--- config.mk ---
export PLATFORM = asap7
export DESIGN_NAME = bus_arbiter_16
export DESIGN_NICKNAME = d
export VERILOG_FILES = /design/src/rtl/bus_arbiter_16_pkg.sv /design/src/rtl/bus_arbiter_16_rr_pick16.sv /design/src/rtl/bus_arbiter_16.sv
export SDC_FILE = /design/constraint.sdc
export NUM_CORES = 1
export LEC_CHECK = 0
export BUFFER_PORTS_ARGS = -buffer_cell BUFx2_ASAP7_75t_R
export CORE_ASPECT_RATIO = 2
export CORE_MARGIN = 2
export CORE_UTILIZATION = 45
export CORNER = TC
export DETAILED_ROUTE_END_ITERATION = 10
export PLACE_DENSITY_LB_ADDON = 0.2
export REMOVE_ABC_BUFFERS = 1
export SYNTH_ARGS = -nofsm -noshare
export SYNTH_HDL_FRONTEND = slang
export SYNTH_HIERARCHICAL = 1
export SYNTH_MINIMUM_KEEP_SIZE = 0
export SYNTH_SLANG_ARGS = --single-unit
--- constraint.sdc ---
# times in ps, capacitances in fF
create_clock -name clk -period 885 [get_ports clk]
set_input_delay 177 -clock clk [delete_from_list [all_inputs] [get_ports clk]]
set_output_delay 177 -clock clk [all_outputs]
set_load 3 [all_outputs]
--- src/rtl/bus_arbiter_16_pkg.sv ---
// Shared definitions for the 16-way round-robin bus arbiter.
package bus_arbiter_16_pkg;

    localparam int N_REQ = 16;
    localparam int SEL_W = 4;

    typedef enum logic {
        ST_IDLE  = 1'b0,
        ST_GRANT = 1'b1
    } state_t;

    // One-hot grant vector for a given owner index.
    function automatic logic [N_REQ-1:0] onehot16(input logic [SEL_W-1:0] idx);
        return N_REQ'(1) << idx;
    endfunction

endpackage

--- src/rtl/bus_arbiter_16_rr_pick16.sv ---
// Combinational round-robin picker: finds the first set request bit
// searching upward from ptr, wrapping from 15 back to 0.
module rr_pick16
    import bus_arbiter_16_pkg::*;
(
    input  logic [N_REQ-1:0] req,
    input  logic [SEL_W-1:0] ptr,
    output logic             any,
    output logic [SEL_W-1:0] win
);

    logic [N_REQ-1:0] rotated;
    logic [SEL_W-1:0] offset;

    // Rotate so ptr lands at bit 0, take the lowest set bit, then undo the rotation.
    always_comb begin
        rotated = N_REQ'({req, req} >> ptr);
        offset  = '0;
        for (int i = N_REQ - 1; i >= 0; i--) begin
            if (rotated[i]) begin
                offset = SEL_W'(i);
            end
        end
        any = |req;
        win = offset + ptr;
    end

endmodule

--- src/rtl/bus_arbiter_16.sv ---
// Round-robin arbiter for the shared 16-way operand/result bus.
// All outputs are registered; a tenure ends when the owner drops its
// request or after MAX_HOLD accepted beats, and one idle cycle always
// separates consecutive tenures.
module bus_arbiter_16
    import bus_arbiter_16_pkg::*;
#(
    parameter int MAX_HOLD = 8,
    parameter int CNT_W    = 8
) (
    input  logic             clk,
    input  logic             rst,
    input  logic [N_REQ-1:0] req,
    input  logic             ack,
    output logic [SEL_W-1:0] sel,
    output logic [N_REQ-1:0] grant,
    output logic             valid,
    output logic             busy
);

    localparam logic [CNT_W-1:0] LAST_BEAT = CNT_W'(MAX_HOLD - 1);

    state_t           state;
    state_t           state_nx;
    logic [SEL_W-1:0] ptr;
    logic [SEL_W-1:0] ptr_nx;
    logic [SEL_W-1:0] sel_nx;
    logic [N_REQ-1:0] grant_nx;
    logic             valid_nx;
    logic [CNT_W-1:0] hold_cnt;
    logic [CNT_W-1:0] hold_cnt_nx;
    logic             rel;
    logic             pick_any;
    logic [SEL_W-1:0] pick_win;

    rr_pick16 u_pick (
        .req (req),
        .ptr (ptr),
        .any (pick_any),
        .win (pick_win)
    );

    // Next-state logic: arbitrate from IDLE, count beats and decide release in GRANT.
    always_comb begin
        state_nx    = state;
        ptr_nx      = ptr;
        sel_nx      = sel;
        grant_nx    = grant;
        valid_nx    = valid;
        hold_cnt_nx = hold_cnt;
        rel         = 1'b0;
        case (state)
            ST_IDLE: begin
                if (pick_any) begin
                    state_nx    = ST_GRANT;
                    sel_nx      = pick_win;
                    grant_nx    = onehot16(pick_win);
                    valid_nx    = 1'b1;
                    hold_cnt_nx = '0;
                end
            end
            ST_GRANT: begin
                rel = !req[sel] || (ack && (hold_cnt == LAST_BEAT));
                if (rel) begin
                    state_nx    = ST_IDLE;
                    grant_nx    = '0;
                    valid_nx    = 1'b0;
                    hold_cnt_nx = '0;
                    ptr_nx      = sel + SEL_W'(1);
                end else if (ack) begin
                    hold_cnt_nx = hold_cnt + CNT_W'(1);
                end
            end
            default: begin
                state_nx    = ST_IDLE;
                grant_nx    = '0;
                valid_nx    = 1'b0;
                hold_cnt_nx = '0;
            end
        endcase
    end

    // State, pointer, counter and output registers; reset clears everything at once.
    always_ff @(posedge clk or posedge rst) begin
        if (rst) begin
            state    <= ST_IDLE;
            ptr      <= '0;
            sel      <= '0;
            grant    <= '0;
            valid    <= 1'b0;
            busy     <= 1'b0;
            hold_cnt <= '0;
        end else begin
            state    <= state_nx;
            ptr      <= ptr_nx;
            sel      <= sel_nx;
            grant    <= grant_nx;
            valid    <= valid_nx;
            busy     <= valid_nx;
            hold_cnt <= hold_cnt_nx;
        end
    end

endmodule

==> results of run 1 <==
## Yosys cell counts, types with 2 or more instances
cell type / count
AND3x1: 12
BUFx6f: 9
AO21x1: 22
AOI221x1: 3
AO211x2: 19
BUFx12f: 3
AOI21x1: 17
AND4x1: 7
AND2x4: 6
OR5x1: 4
BUFx4f: 2
AO33x2: 11
DFFASRHQNx1: 34
AND2x2: 36
OAI22x1: 2
BUFx3: 2
INVx1: 46
AO221x1: 6
AO32x1: 8
AO31x2: 2
OA211x2: 22
AO221x2: 2
NOR2x1: 15
OR2x2: 10
BUFx2: 10
OR4x1: 5
AO32x2: 10
OR3x1: 21
NAND2x1: 21
INVx2: 3
OAI21x1: 11
XNOR2x2: 5
AOI22x1: 6
AOI211x1: 10
OA21x2: 13
AO22x1: 2
## critical path, stage by stage, from the launching register on
cell	delay [ps]
DFFASRHQNx1	66
INVx1	81
INVx1	85
OA211x2	69
AOI211x1	27
OR3x1	37
AO211x2	32
OA211x2	25
OA21x2	22
OR2x2	25
NAND2x1	15
FAx1	31
XNOR2x2	42
XNOR2x2	33
INVx1	9
OR3x1	28
INVx1	16
AO32x2	29
## state kept, by name (all words and copies together) (netlist names)
signal and flops:
state 1, grant 16, busy 1, sel 4
ptr 4, hold_cnt 8
## per-layer routing
metal	routed length (µm)	GRT usage, %	vias to the layer above
M4	66	1.258	44
M7	0	0	-
M2	399	11.11	2414
M1	-	-	1682
M6	0	0	0
M5	58	2.277	0
M3	843	17.89	210
## kinds of logic (layout without fill, tap and decap cells)
kind of cell / Yosys count / in the layout / synth area share (%)
AOI/OAI and AO/OA: 167 / 167 / 40.38
other: 1 / 34 / 0.07706
and+or+nand+nor: 141 / 141 / 23.53
adders and majority gates: 1 / 1 / 0.3596
DFF: 34 / 34 / 22.71
buffers and inverters: 79 / 105 / 10.94
xor gates and xnor gates: 7 / 7 / 2.004
## worst min-delay path by stage
| stage | start | end | depth (start not counted) |
|---|---|---|---|
| after floorplan | ptr[3] | ptr[3] | 1 |
| after global placement | ptr[3] | ptr[3] | 1 |
| after detailed placement | ptr[3] | ptr[3] | 1 |
| after CTS | ptr[3] | ptr[3] | 1 |
| after global routing | ptr[2] | ptr[2] | 1 |
| final | ptr[3] | ptr[3] | 1 |
## stage by stage
step	util [%]	instances	setup WS, ps
after floorplan	-	436	144.3
after CTS	50.43	605	201.6
after detailed placement	49.83	597	202.4
final	50.43	605	192.6
after global routing	50.43	605	174.1
after global placement	49.83	597	215.0
## power groups by stage
stage	Combinational (mW)	Sequential, mW	Clock, mW
2_1_floorplan	0.430	0.0644	0
6_report	0.509	0.0656	0.0283
3_5_place_dp	0.507	0.0667	0
5_1_grt	0.530	0.0665	0.0300
3_3_place_gp	0.505	0.0665	0
4_1_cts	0.508	0.0657	0.0286
## layout make-up
| cell class | count | share of cell area, % |
|---|---|---|
| Clock inverter | 1 | 0.1171 |
| Timing Repair Buffer | 45 | 5.386 |
| Tap cell | 116 | 5.433 |
| Multi-Input combinational cell | 316 | 60.42 |
| Inverter | 52 | 4.496 |
| Tie cell | 34 | 2.389 |
| Clock buffer | 7 | 1.054 |
| Sequential cell | 34 | 20.70 |
==> results.json, run 1 <==
{
  "ys.flop_type": "DFFASRHQNx1",
  "rows": 58,
  "clockBufferDepth": 2,
  "arrival_ps": 730,
  "postCtsSetupRepairBufs": 0,
  "top_level_ports": 41,
  "fin_nets": 508,
  "totalPowerFinal_mw": 0.6033,
  "finalMaxSlewViolations": 0,
  "synthTopCellsByArea": "DFFASRHQNx1 (23%), AO211x2 (7.8%), AND2x2 (5.5%), OA211x2 (4.5%), INVx1 (3.5%)",
  "status": "finished, final reports clean",
  "worstSetupEndpointType": "flop",
  "crit_fanout": 21,
  "start_util_pct": 45.97,
  "io_buffers": 40,
  "required_ps": 923,
  "die_y_um": 19.88,
  "p_per_area_mw_per_mm2": 9690,
  "rsz0062_at_grt": "false",
  "finalWorstPathRequiredPeriod_ps": 692.4,
  "async_flop_share_pct": 100.0,
  "irDropWorstVdd_v": 0.003310,
  "r2r_setup_slack_ps": 193,
  "grt-ovfl-total": 0,
  "ys_ff_latch": 34,
  "timing_worst_setup_path_type": "reg -> reg",
  "dpl-instance-area_um2": 61.53,
  "period_share_pct": 78.24,
  "fin_setup_tns_ps": 0,
  "antenna-diode-count": 0,
  "clock_skew_ps": 3.275,
  "regArea_um2": 12.89,
  "drv_cap": 0,
  "core-area_um2": 123.5,
  "cts_htree_levels": 2,
  "drt.antenna.violating_nets": 0,
  "dr.pass1.iters": 4,
  "drc": 0,
  "timing.rr.end": "grant[7]",
  "p_clk_share_pct": 4.7,
  "worstSetupStartpoint": "ptr[3]",
  "switching_share_pct": 53.32,
  "drive_gt1_share_pct": 40.49,
  "wire_per_inst_um": 2.260,
  "endpoint": "grant[7]",
  "intPower_mw": 0.2816,
  "synth_top_area_cell": "DFFASRHQNx1",
  "syn_area_um2": 56.76,
  "dp_hpwl_mm": 1.121,
  "gp_congestion": 0.6063,
  "vias_per_cell": 7.190,
  "postCtsHoldBufs": 0,
  "final_cell_mix": "INVx1 (46), BUFx2 (42), AND2x2 (36)",
  "ys_seq_area_share_pct": 22.71,
  "fillers": 684,
  "grtUsageTotal_pct": 6.891,
  "fmax_ghz": 1.444,
  "hp-class": "reg -> reg",
  "cts_buffers": 5,
  "power_frac_seq_pct": 10.9,
  "p_leak_nw": 41.77,
  "setup_violations": 0,
  "whs_ps": 55.84,
  "cts_sinks": 34,
  "grt_pass1_vias": 4102,
  "drt-total-wl_mm": 1.367,
  "via_count": 4350,
  "yosys_warnings": 33,
  "clk_latency_ps": 55,
  "final_cell_area_um2": 62.26,
  "first_iter_violations": 139,
  "clock-root-buffer": "BUFx4",
  "post_cts_resized": 0,
  "startpoint_type": "flop",
  "die_w_um": 11.94,
  "synth_cells": 430,
  "grt_pass1_wl_mm": 2.084,
  "syn_avg_cell_area_um2": 0.1320,
  "multi_input_area_um2": 37.62,
  "ys_types": 49,
  "cts_tree": "built",
  "rr_startpoint": "ptr[3]",
  "syn2layout_area_growth_pct": 9.684,
  "layout_commonest_cell": "INVx1",
  "die_area_um2": 237.4,
  "yosysTopAreaCellShare_pct": 22.71,
  "clk_pin_slew_ps": 20,
  "reg2regPathDepth": 17,
  "power_frac_comb_pct": 84.4,
  "grt_max_degree": 45,
  "relSlewSlack_pct": 44.47,
  "switching_power_mw": 0.3217,
  "hold_viol_final": 0,
  "worst_pin_slew_ps": 177.7
}
Power figures use the tool's default switching activity.
==> run 2: changes to the inputs <==
Clock period 885 ps to 640 ps, I/O delays scaled along.
==> results.json, run 2 (synthesis gave the netlist of run 1 again) <==
{
  "switching_share_pct": 52.66,
  "final_util_pct": 51.03,
  "layout_commonest_cell": "INVx1",
  "place_inst": 602,
  "reg2regPathDepth": 19,
  "io_buffers": 40,
  "timing.rr.end": "grant[7]",
  "drt.antenna.violating_nets": 0,
  "switching_power_mw": 0.4498,
  "grtUsageTotal_pct": 7.326,
  "cts_tree": "built",
  "via_count": 4540,
  "clk_latency_ps": 55,
  "final_cell_mix": "INVx1 (46), BUFx2 (40), AND2x2 (36)",
  "top_register": "grant",
  "hp-class": "reg -> reg",
  "dp_hpwl_mm": 1.182,
  "post_cts_resized": 0,
  "power_frac_comb_pct": 83.6,
  "first_iter_violations": 153,
  "postCtsSetupRepairBufs": 0,
  "dr.pass1.iters": 4,
  "regArea_um2": 12.89,
  "drv_cap": 0,
  "p_clk_share_pct": 5.6,
  "rr_startpoint": "ptr[0]",
  "fin_setup_tns_ps": 0,
  "vias_per_cell": 7.455,
  "postCtsHoldBufs": 0,
  "reg_top3": "grant: 16 flops, hold_cnt: 8 flops",
  "cts_sinks": 34,
  "clockBufferDepth": 2,
  "drt-total-wl_mm": 1.447,
  "finalWorstPathRequiredPeriod_ps": 596.2,
  "endpoint": "grant[7]",
  "finalMaxSlewViolations": 0,
  "grt_max_degree": 35,
  "arrival_ps": 634,
  "clk_pin_slew_ps": 21,
  "clock-root-buffer": "BUFx4",
  "antenna-diode-count": 0,
  "relSlewSlack_pct": 48.05,
  "fin_cells": 609,
  "p_per_area_mw_per_mm2": 13560,
  "start_util_pct": 45.97,
  "grt-ovfl-total": 0,
  "r2r_setup_slack_ps": 44,
  "clock_skew_ps": 3.081,
  "drive_gt1_share_pct": 40.97,
  "die_area_um2": 237.4,
  "p_leak_nw": 42.96,
  "cts_htree_levels": 2,
  "worstSetupEndpointType": "flop",
  "worstSetupStartpoint": "ptr[0]",
  "fmax_ghz": 1.677,
  "wire_per_inst_um": 2.376,
  "setup_violations": 0,
  "largest_reg_flops": 16,
  "rows": 58,
  "status": "finished, final reports clean",
  "fin_nets": 513,
  "grt_pass1_wl_mm": 2.193,
  "die_w_um": 11.94,
  "crit_fanout": 15,
  "worst_pin_slew_ps": 166.3,
  "core-area_um2": 123.5,
  "required_ps": 678,
  "irDropWorstVdd_v": 0.004459,
  "top_level_ports": 41,
  "die_y_um": 19.88,
  "intPower_mw": 0.4044,
  "period_share_pct": 93.15,
  "gp_congestion": 0.6095,
  "grt_pass1_vias": 4265,
  "rsz0062_at_grt": "false",
  "fillers": 706,
  "startpoint_type": "flop",
  "timing_worst_setup_path_type": "reg -> reg",
  "drc": 0,
  "hold_viol_final": 0,
  "syn2layout_area_growth_pct": 10.99,
  "multi_input_area_um2": 37.62,
  "cts_buffers": 5,
  "power_frac_seq_pct": 10.7
}
## run 2: layer usage
metal | global-route usage, % | wire length (µm) | up-vias | share of wire (%)
M3 | 18.56 | 860 | 272 | 59
M6 | 0 | 0 | 0 | 0
M7 | 0 | 0 | - | 0
M5 | 3.415 | 95 | 0 | 6.6
M2 | 11.55 | 405 | 2515 | 28
M4 | 1.258 | 86 | 61 | 5.9
M1 | - | - | 1692 | -
## run 2: worst max-delay path, cell delays in order, from the launching register on
cell,delay [ps]
DFFASRHQNx1,56
INVx1,21
BUFx6f,31
BUFx3,33
AND2x4,25
AO211x2,28
AO33x2,41
AO221x2,46
AO211x2,29
NOR3x1,11
OA21x2,25
OR2x2,25
NAND2x1,14
FAx1,28
XNOR2x2,42
XNOR2x2,32
INVx1,9
OR3x1,28
INVx1,16
AO32x2,30
## run 2: how the worst min path moves through the flow
stage,from,end,slack [ps],cells after the start
2_1_floorplan,ptr[3],ptr[3],55,1
3_3_place_gp,ptr[2],ptr[2],56,1
3_5_place_dp,ptr[2],ptr[2],57,1
4_1_cts,ptr[3],ptr[3],57,1
5_1_grt,ptr[3],ptr[3],58,1
6_report,ptr[3],ptr[3],57,1
## run 2: cell type report
class | instances | share of cell area, %
timing repair buffer | 50 | 6.202
tap | 116 | 5.369
tie | 34 | 2.361
clock buffer | 7 | 1.458
sequential | 34 | 20.46
multi-input combinational | 316 | 59.71
inverter | 52 | 4.443
## run 2: power by group through the flow
stage / clock, mW / combinational [mW] / sequential [mW]
5_1_grt: 0.0511 / 0.742 / 0.0924
3_5_place_dp: 0 / 0.712 / 0.0927
4_1_cts: 0.0490 / 0.714 / 0.0914
6_report: 0.0482 / 0.715 / 0.0915
2_1_floorplan: 0 / 0.594 / 0.0891
3_3_place_gp: 0 / 0.709 / 0.0925
## run 2: metrics by stage
stage               hold WS [ps]  instance area (µm²)  worst slack (ps)  power (mW)
floorplan                  54.76                54.79            -100.7      0.6834
global placement           56.36                62.08             36.16      0.8011
detailed placement         57.22                62.08             34.60      0.8050
CTS                        57.07                63.00             45.50      0.8541
finish                     56.77                63.00             43.85      0.8543
global route               57.93                63.00             28.18      0.8855
==> run 3: changes to the inputs <==
Settings changed: PLACE_DENSITY set to 0.72, PLACE_DENSITY_LB_ADDON 0.2 to not set.
==> results.json, run 3 (synthesis gave the netlist of run 1 again) <==
{
  "status": "finished, final reports clean",
  "drt.antenna.violating_nets": 0,
  "drv_cap": 0,
  "wl_m3_um": 823,
  "start_util_pct": 45.97,
  "core-area_um2": 123.5,
  "wl_m4_um": 75,
  "final_cell_mix": "INVx1 (46), BUFx2 (40), AND2x2 (36)",
  "timing.rr.end": "grant[6]",
  "grt_pass1_vias": 4216,
  "wl_m2_um": 356,
  "first_iter_violations": 160,
  "reg_top3": "grant: 16 flops, hold_cnt: 8 flops",
  "rr_startpoint": "ptr[3]",
  "relSlewSlack_pct": 48.41,
  "syn2layout_area_growth_pct": 10.74,
  "startpoint_type": "flop",
  "hp-class": "reg -> reg",
  "totalPowerFinal_mw": 0.8482,
  "largest_reg_flops": 16,
  "worst_pin_slew_ps": 165.1,
  "die_area_um2": 237.4,
  "cpPeakStageDelay_ps": 66,
  "fin_setup_tns_ps": 0,
  "clock-root-buffer": "BUFx4",
  "fin_nets": 512,
  "arrival_ps": 654,
  "worstSetupStartpoint": "ptr[3]",
  "antenna-diode-count": 0,
  "p_leak_nw": 42.70,
  "path_delay_family": "compound AO/OA/AOI/OAI gates",
  "hold_viol_final": 0,
  "top_level_ports": 41,
  "grt_pass1_wl_mm": 2.079,
  "setup_violations": 0,
  "vias_per_cell": 7.293,
  "grt-ovfl-total": 0,
  "crit_cells": 17,
  "gp_congestion": 0.6148,
  "drc": 0,
  "clk_latency_ps": 55,
  "critPathBufInv": 4,
  "rows": 58,
  "post_cts_resized": 0,
  "via_count": 4434,
  "postCtsHoldBufs": 0,
  "top_register": "grant",
  "dp_hpwl_mm": 1.103,
  "drt-total-wl_mm": 1.316,
  "postCtsSetupRepairBufs": 0,
  "finalWorstPathRequiredPeriod_ps": 615.5,
  "slowest_stage": "DFFASRHQNx1",
  "grtUsageTotal_pct": 6.778,
  "finalMaxSlewViolations": 0,
  "r2r_setup_slack_ps": 25,
  "irDropWorstVdd_v": 0.005358,
  "fmax_ghz": 1.625,
  "crit_fanout": 15,
  "grt_max_degree": 44,
  "required_ps": 678,
  "wire_per_inst_um": 2.164,
  "cts_htree_levels": 2,
  "dr.pass1.iters": 4,
  "reg2regPathDepth": 17,
  "path_cells": "INVx1 > INVx1 > OA211x2 > AOI211x1 > OR3x1 > AO211x2 > OA211x2 > OA21x2 > OR2x2 > NAND2x1 > FAx1 > XNOR2x2 > XNOR2x2 > INVx1 > OR3x1 > INVx1 > AO32x2",
  "die_y_um": 19.88,
  "clockBufferDepth": 2,
  "rsz0062_at_grt": "false",
  "clock_skew_ps": 3.324,
  "clk_pin_slew_ps": 21,
  "timing_worst_setup_path_type": "reg -> reg",
  "cts_buffers": 5,
  "drive_gt1_share_pct": 40.85,
  "die_w_um": 11.94,
  "io_buffers": 40,
  "critPathMostFrequentCell": "INVx1",
  "p_per_area_mw_per_mm2": 13500,
  "cts_sinks": 34,
  "period_share_pct": 96.17,
  "worstSetupEndpointType": "flop",
  "endpoint": "grant[6]",
  "cts_tree": "built",
  "layout_commonest_cell": "INVx1"
}
run 3: cell types whose count changed in the layout (fill, tap and decap cells not counted):
cell,delta
BUFx6f,-1
run 3: how the worst min path moves through the flow:
stage	from	end	cells past startpoint
final	ptr[3]	ptr[3]	1
after global routing	ptr[3]	ptr[3]	1
after CTS	ptr[3]	ptr[3]	1
after detailed placement	ptr[3]	ptr[3]	1
after global placement	ptr[3]	ptr[3]	1
after floorplan	ptr[3]	ptr[3]	1
run 3: metrics by stage:
stage               cell area, µm²  setup WS, ps  util (%)  hold WS, ps  std cells
floorplan                    54.79        -100.7         -        54.76        436
CTS                          62.85         33.78     50.91        56.60        608
global placement             61.94         38.42     50.17        56.37        601
global route                 62.85         9.533     50.91        58.40        608
finish                       62.85         24.51     50.91        56.04        608
detailed placement           61.94         32.69     50.17        57.02        601
run 3: routing by layer:
layer | part of all wire (%) | GRT usage, % | vias to the layer above
M2 | 27 | 10.70 | 2441
M7 | 0 | 0 | -
M3 | 63 | 17.88 | 247
M4 | 5.7 | 1.276 | 56
M1 | - | - | 1690
M6 | 0 | 0 | 0
M5 | 4.6 | 2.073 | 0
run 3: report_power, final:
group          switching (mW)  internal [mW]
sequential             0.0222         0.0687
combinational           0.399          0.310
clock                  0.0204         0.0272
total                   0.442          0.406
run 3: final cells by class:
| cell class | instances | area, µm² |
|---|---|---|
| tap | 116 | 3.383 |
| timing repair buffer | 49 | 3.762 |
| multi-input combinational | 316 | 37.62 |
| inverter | 52 | 2.799 |
| tie | 34 | 1.487 |
| clock buffer | 7 | 0.9185 |
| sequential | 34 | 12.89 |
| fill | 667 | 60.61 |
